File: src/rtl/timer_counter_3ch.sv
// timer_counter_3ch: three-channel 32-bit down-counter/timer in the 8253/8254 style.
// Each channel counts rising edges of its own slow count clock, sampled in clk.
// Each channel supports three modes: one-shot, rate generator and square wave.
// Build option CNT_READBACK_SEL_EN: counter_out becomes a registered mux selected by counter_ch.
// Without CNT_READBACK_SEL_EN, counter_out is a registered copy of channel 0's count.
module timer_counter_3ch (
  input  logic        clk,
  input  logic        rstn,
  input  logic        clk0,
  input  logic        clk1,
  input  logic        clk2,
  input  logic        counter_we,
  input  logic [31:0] counter_val,
  input  logic [1:0]  counter_ch,
  output logic        counter0_OUT,
  output logic        counter1_OUT,
  output logic        counter2_OUT,
  output logic [31:0] counter_out
);

  typedef enum logic [1:0] {
    MODE_ONESHOT     = 2'b00,
    MODE_RATE        = 2'b01,
    MODE_SQUARE      = 2'b10,
    MODE_ONESHOT_ALT = 2'b11
  } mode_e;

  logic [31:0] cnt [3];
  logic [31:0] rld [3];
  logic [2:0]  armed;
  logic [2:0]  out_q;
  logic [2:0]  pulse;
  logic [2:0]  sync1;
  logic [2:0]  sync2;
  logic [2:0]  prev;
  logic [2:0]  tick;
  logic [2:0]  wr;
  logic [5:0]  ctrl;
  mode_e       mode [3];

  assign tick = sync2 & ~prev;

  // Decode each channel's mode field and its write strobe
  always_comb begin
    for (int i = 0; i < 3; i++) begin
      mode[i] = mode_e'(ctrl[2*i +: 2]);
      wr[i]   = counter_we && (counter_ch == 2'(i));
    end
  end

  // Two-flop synchronizer plus a delayed copy for rising-edge detection of the count clocks
  always_ff @(posedge clk or negedge rstn) begin
    if (!rstn) begin
      sync1 <= '0;
      sync2 <= '0;
      prev  <= '0;
    end else begin
      sync1 <= {clk2, clk1, clk0};
      sync2 <= sync1;
      prev  <= sync2;
    end
  end

  // Mode control register, written through channel select 11
  always_ff @(posedge clk or negedge rstn) begin
    if (!rstn) begin
      ctrl <= '0;
    end else if (counter_we && counter_ch == 2'd3) begin
      ctrl <= counter_val[5:0];
    end
  end

  // Per-channel load, countdown, reload and terminal output; a load beats a same-cycle tick
  always_ff @(posedge clk or negedge rstn) begin
    if (!rstn) begin
      for (int i = 0; i < 3; i++) begin
        cnt[i] <= '0;
        rld[i] <= '0;
      end
      armed <= '0;
      out_q <= '0;
      pulse <= '0;
    end else begin
      for (int i = 0; i < 3; i++) begin
        if (wr[i]) begin
          cnt[i]   <= counter_val;
          rld[i]   <= counter_val;
          out_q[i] <= 1'b0;
          pulse[i] <= 1'b0;
          armed[i] <= !((counter_val == 32'd0) &&
                        (mode[i] == MODE_RATE || mode[i] == MODE_SQUARE));
        end else begin
          if (pulse[i]) begin
            out_q[i] <= 1'b0;
            pulse[i] <= 1'b0;
          end
          if (tick[i] && armed[i]) begin
            case (mode[i])
              MODE_RATE: begin
                if (cnt[i] > 32'd1) begin
                  cnt[i]   <= cnt[i] - 32'd1;
                  out_q[i] <= 1'b0;
                end else begin
                  cnt[i]   <= rld[i];
                  out_q[i] <= 1'b1;
                  pulse[i] <= 1'b1;
                end
              end
              MODE_SQUARE: begin
                if (cnt[i] > 32'd1) begin
                  cnt[i] <= cnt[i] - 32'd1;
                end else begin
                  cnt[i]   <= rld[i];
                  out_q[i] <= ~out_q[i];
                end
              end
              default: begin
                if (cnt[i] > 32'd1) begin
                  cnt[i] <= cnt[i] - 32'd1;
                end else begin
                  cnt[i]   <= 32'd0;
                  out_q[i] <= 1'b1;
                  armed[i] <= 1'b0;
                end
              end
            endcase
          end
        end
      end
    end
  end

  // Registered readback towards the bus multiplexer
  always_ff @(posedge clk or negedge rstn) begin
    if (!rstn) begin
      counter_out <= '0;
    end else begin
`ifdef CNT_READBACK_SEL_EN
      case (counter_ch)
        2'd0:    counter_out <= cnt[0];
        2'd1:    counter_out <= cnt[1];
        2'd2:    counter_out <= cnt[2];
        default: counter_out <= {26'b0, ctrl};
      endcase
`else
      counter_out <= cnt[0];
`endif
    end
  end

  assign counter0_OUT = out_q[0];
  assign counter1_OUT = out_q[1];
  assign counter2_OUT = out_q[2];

endmodule

File: config.mk
export PLATFORM = ihp-sg13g2
export DESIGN_NAME = timer_counter_3ch
export DESIGN_NICKNAME = d
export VERILOG_FILES = /design/src/rtl/timer_counter_3ch.sv
export SDC_FILE = /design/constraint.sdc
export NUM_CORES = 1
export LEC_CHECK = 0
export ABC_AREA = 1
export BUFFER_PORTS_ARGS = -buffer_cell sg13g2_buf_2
export CAP_MARGIN = 25
export CORE_MARGIN = 20
export CORE_UTILIZATION = 34
export DETAILED_ROUTE_END_ITERATION = 10
export PLACE_DENSITY = 0.61
export SYNTH_ARGS = -nofsm -noshare
export SYNTH_HDL_FRONTEND = slang
export SYNTH_SLANG_ARGS = --single-unit
File: constraint.sdc
create_clock -name clk -period 1.78 [get_ports clk]
set_input_delay 0.356 -clock clk [delete_from_list [all_inputs] [get_ports clk]]
set_output_delay 0.356 -clock clk [all_outputs]
set_load 0.02 [all_outputs]
---- Word level (Yosys, flattened, before mapping) ----
Index checks and enable logic that the tools add are counted.
storage, ports and cells
  input port bits ......................... 40
  flip-flop bits (word level) ............. 248
cells by class
  order comparisons ....................... 3
  eq/ne operators ......................... 15
  add/sub/neg operators ................... 3
  reduce and logical (&&, ||, !) cells .... 27
  bitwise operators ....................... 5
  multiplexer cells ....................... 57
operators by type and width
  kind                                                                      number
  32-bit two-way mux                                                        15
  32-bit by 1-bit > comparator with 1-bit output (second input constant)    3
  32-bit by 1-bit subtractor with 32-bit output (second input constant)     3
  1-bit two-way mux                                                         39
  32-bit logical NOT                                                        1
  2-bit == test (second input constant)                                     5
  1-bit logical AND                                                         10
  3-bit AND reduction                                                       3
  2-bit by 1-bit == test with 1-bit output (second input constant)          4
  2-bit by 1-bit inequality test with 1-bit output (second input constant)  3
  2-bit inequality test (second input constant)                             3
  1-bit one-hot mux with 2 select lines                                     3
  2-bit nonzero test                                                        3
  2-bit OR reduction                                                        3
  3-bit bitwise AND                                                         1
  1-bit logical NOT                                                         3
  1-bit logical OR                                                          3
  1-bit inverter                                                            3
  3-bit inverter                                                            1
  2-bit logical NOT                                                         1

---- Depth between registers and ports, before layout ----
  word-level depth ........................ 5
  mapped depth ............................ 16
  mapped depth without buffers ............ 14

---- Worst setup path after synthesis ----
Ideal clock, no wire load.
  path type ............................... flip-flop to flip-flop
  from .................................... register cnt[1] (netlist bit)
  to ...................................... register cnt[31] (netlist bit)
  path slack .............................. 0.417 ns
  cell stages (with the launch flop) ...... 12
  data required time ...................... 1.660 ns
  buffers on the path ..................... 1
  arrival time ............................ 1.243 ns
  period minus slack after synthesis ...... 1.363 ns
  cells stage by stage .................... dfrbpq_1 -> nor2_2 -> nand3_1 -> nor2_2 -> nand3_1 -> buf_4 -> nor3_2 -> nand2_2 -> o21ai_1 -> o21ai_1 -> nand2_2 -> nand2_2
on the way
  longest elaborated chain between the ends .. 5
  elaborated cells on any way between the ends .. 7
RTL lines
  what                                                                                                                    line           text
  start, declared                                                                                                         28             logic [31:0] cnt [3];
  start signal, assigned by index                                                                                         86             cnt[i] <= counter_val;
  start signal, assigned by index                                                                                         101            cnt[i] <= cnt[i] - 32'd1;
  start signal, assigned by index                                                                                         104            cnt[i] <= rld[i];
  32-bit by 1-bit subtractor with 32-bit output / 32-bit by 1-bit > comparator with 1-bit output (equally long branches)  -
  32-bit two-way mux, on equally long branches                                                                            118, 100, 110
  32-bit two-way mux (*)                                                                                                  -
  32-bit two-way mux (*)                                                                                                  97             if (tick[i] && armed[i]) begin
  32-bit two-way mux (*)                                                                                                  85             if (wr[i]) begin
Mark *: on every way between the ends. The rest lies on a longest branch, timed or not. The select of a mux whose other input is x is not followed.
A chain may end at the register's enable or synchronous reset.

---- Final worst setup path ----
  from .................................... register cnt[72] (netlist bit)
  to ...................................... register cnt[66] (netlist bit)
on the way
  longest elaborated chain between the ends .. 5
  elaborated cells on any way between the ends .. 6
RTL lines
  what                                                line
  32-bit by 1-bit > comparator with 1-bit output (*)  100, 110, 118
  32-bit two-way mux, on equally long branches        118, 100, 110
  32-bit two-way mux (*)                              -
  32-bit two-way mux (*)                              97
  32-bit two-way mux (*)                              85
Marked as above.

==> out/results.ini <==
[run]
max-cap-violations=0

[global_route]
antenna_found_initial=0
use_metal4_pct=0.06750
grt_pass1_wl_um=79750
grt_max_degree=9
busiest_layer=Metal2
use_metal3_pct=13.65
grt_overflow=0
grt_pass1_vias=11243
grt_usage_pct=7.749
use_metal2_pct=17.65

[detailed_routing]
wl_metal2_um=26030
viasPerCell=6.362
dr.pass1.iters=4
routed-via-count=11064
wl_per_cell_um=30.43
drt-initial-drc-count=599
drc=0
wl_metal4_um=1247
wirelength_um=52920
metal3WireLength_um=25640
ant_nets=0

[worst_hold_path]
hp-start=clk0
hold_path_class=in -> reg
holdPathStages=1
worstHoldEndpoint=sync1[0]$_DFF_PN0_

[logic_synthesis]
yosys_most_used_dff=dfrbpq_1
synthCells=1501
yosysTopAreaCell=dfrbpq_1
syn_area_um2=22500
syn_nets=1541
synth_area_per_cell_um2=14.99
synth_top_area_share_pct=54.01
ys.warnings.count=1
ys_seq_elements=248
synthTopCellsByArea=dfrbpq_1 (54%), nand2_1 (12%), o21ai_1 (7.9%)
synth_cell_types=30
synth.yosys.seq_area_share_pct=54.01

[pwr]
p_seq_share_pct=57.4
p_leak_nw=2581
internal_power_mw=12.95
swShare_pct=21.75
clkPwrFrac_pct=27.9
peakVddDrop_v=0.02286
power_density_nw_per_um2=640.4
switchingPower_mw=3.601
pwr-share-comb_pct=14.7

[final_layout]
fillers=4085
antenna_cells=0
fin_cells=1739
fin_nets=1780
multi_input_area_um2=8858
syn2layout_area_growth_pct=14.88
ff_latch_area_um2=12150
drive_above_1_share_pct=11.10

[sta]
drv_fanout=0
worstMarginPinSlew_ns=0.6855
relSlewSlack_pct=72.66
finalCritPeriodShare_pct=90.38
setup_slack_ns=0.1713
slew_viol_final=0
max_freq_mhz=621.6
skew_ns=0.009881
rsz0062_at_grt=false
fin_crit_ns=1.609
hold_violations=0
setup_viol=0

[setup_path]
arrival_ns=1.77
crit_required_ns=1.95
timing.rr.start=cnt[72]$_DFFE_PN0P_
worstSetupPathType=reg -> reg
slowest_stage=nand4_1
timing.rr.end=cnt[66]$_DFFE_PN0P_
crit_chain=inv_1 > nand4_1 > nor2_2 > nand2b_1 > nand2_1 > nand2_1 > buf_4 > buf_2 > o21ai_1 > o21ai_1 > nand2_1 > nand3_1
max_stage_delay_ns=0.23
crit_path_end_kind=register
cp-start-kind=register
reg2reg_depth=12
worstPathMaxFanout=8
crit_top_cell=nand2_1
rrSetupSlack_ns=0.17

[cts]
cts_max_level=3
cts_buffer_depth=3
clkSinkCount=248
path_clk_slew_ns=0.03
cts_tree=done
cts_buffers=40
cts_root_buf=buf_8
clkLatencyLatePin_ns=0.30

[floorplan]
rows=67
pin_count=75
dieArea_um2=88350
start_util_pct=34.59
taps=0
die_h_um=297.2
die_w_um=297.2
core_um2=65040

[run_status]
status=completed

[place]
hpwl_um=41040
dp.cells=1692
io_buffers=74
dp_slack_ns=-0.1714
place_congestion=0.5054

## sequential cells by signal (all words and copies together) (netlist names)
| register | count |
|---|---|
| ctrl | 6 |
| cnt | 96 |
| armed | 3 |
| sync2 | 3 |
| prev | 3 |
| counter_out | 32 |
| sync1 | 3 |
| pulse | 3 |
| out_q | 3 |
| rld | 96 |
## layout make-up
type                            count  area share (%)
Multi-Input combinational cell   1016           34.27
Sequential cell                   248           47.01
Inverter                          160           3.412
Clock buffer                       41           6.437
Timing Repair Buffer              274           8.873
## stage by stage
step,area [µm²],utilization (%),power (mW),setup TNS (ns),hold WS (ns)
2_1_floorplan,22500,-,10.99,0,0.1836
4_1_cts,25770,39.62,16.56,0,0.1161
3_5_place_dp,24090,37.04,11.95,-0.4560,0.1842
6_report,25850,39.74,16.55,0,0.1494
5_1_grt,25850,39.74,17.16,0,0.1027
3_3_place_gp,24090,37.04,11.91,-0.5138,0.1846
## cell usage after synthesis, drive strengths merged, types with 13 or more instances
cell / n
nand2: 395
dfrbpq: 248
o21ai: 197
inv: 160
nor2: 114
nand3: 78
buf: 77
a22oi: 63
a21oi: 47
nor2b: 22
nor3: 19
mux2: 15
nand2b: 13
## placed cells by master (no fill, tap or decap)
cell type	n
a21oi_1	47
a22oi_1	63
and2_1	3
and3_1	2
buf_1	157
buf_16	32
buf_2	105
buf_4	9
buf_8	12
dfrbpq_1	248
inv_1	156
inv_2	3
inv_4	1
mux2_1	15
nand2_1	383
nand2_2	12
nand2b_1	13
nand3_1	78
nand3b_1	9
nand4_1	12
nor2_1	106
nor2_2	8
nor2b_1	19
nor2b_2	3
nor3_1	13
nor3_2	6
nor4_1	10
nor4_2	2
o21ai_1	197
xnor2_1	9
xor2_1	6
## per-layer routing
metal,vias up,part of all wire [%]
Metal5,-,0.0038
Metal4,2,2.4
Metal3,218,48
Metal2,5242,49
Metal1,5602,-
## repair_timing
| action | in CTS | in global routing |
|---|---|---|
| setup endpoints to repair | 11 | 55 |
| pin swaps | 0 | 3 |
| hold endpoints to repair | 0 | 0 |
| resized for setup | 0 | 10 |
| setup buffers | 1 | 5 |
| hold buffers | 0 | 0 |
## worst max-delay path: cells and delay by family, from the launching register on
family                 cells  cell delay (ns)
AOI/OAI and AO/OA          2             0.13
buffers and inverters      3             0.34
DFF                        1             0.18
and+or+nand+nor            7             0.83
## power by group through the flow
| stage | logic, mW | clock network (mW) | registers [mW] |
|---|---|---|---|
| after floorplan | 1.50 | 0 | 9.49 |
| after global placement | 2.37 | 0 | 9.53 |
| after detailed placement | 2.40 | 0 | 9.54 |
| after CTS | 2.41 | 4.65 | 9.50 |
| after global routing | 2.73 | 4.85 | 9.59 |
| final | 2.43 | 4.62 | 9.50 |
## kinds of logic after synthesis
kind of cell,count (synthesis),share of synthesized area (%)
xor gates and xnor gates,15,0.9678
and+or+nand+nor,679,24.20
muxes,15,1.210
buffers and inverters,237,6.743
DFF,248,54.01
AOI/OAI and AO/OA,307,12.88
## worst max-delay path by stage
stage	startpoint	endpoint
after floorplan	cnt[1]$_DFFE_PN0P_	cnt[31]$_DFFE_PN0P_
after CTS	cnt[72]$_DFFE_PN0P_	cnt[88]$_DFFE_PN0P_
after global routing	cnt[66]$_DFFE_PN0P_	cnt[90]$_DFFE_PN0P_
after global placement	counter_val[11]	armed[1]$_DFFE_PN0P_
final	cnt[72]$_DFFE_PN0P_	cnt[66]$_DFFE_PN0P_
after detailed placement	counter_val[11]	armed[1]$_DFFE_PN0P_
(Power assumes the default switching activity.)
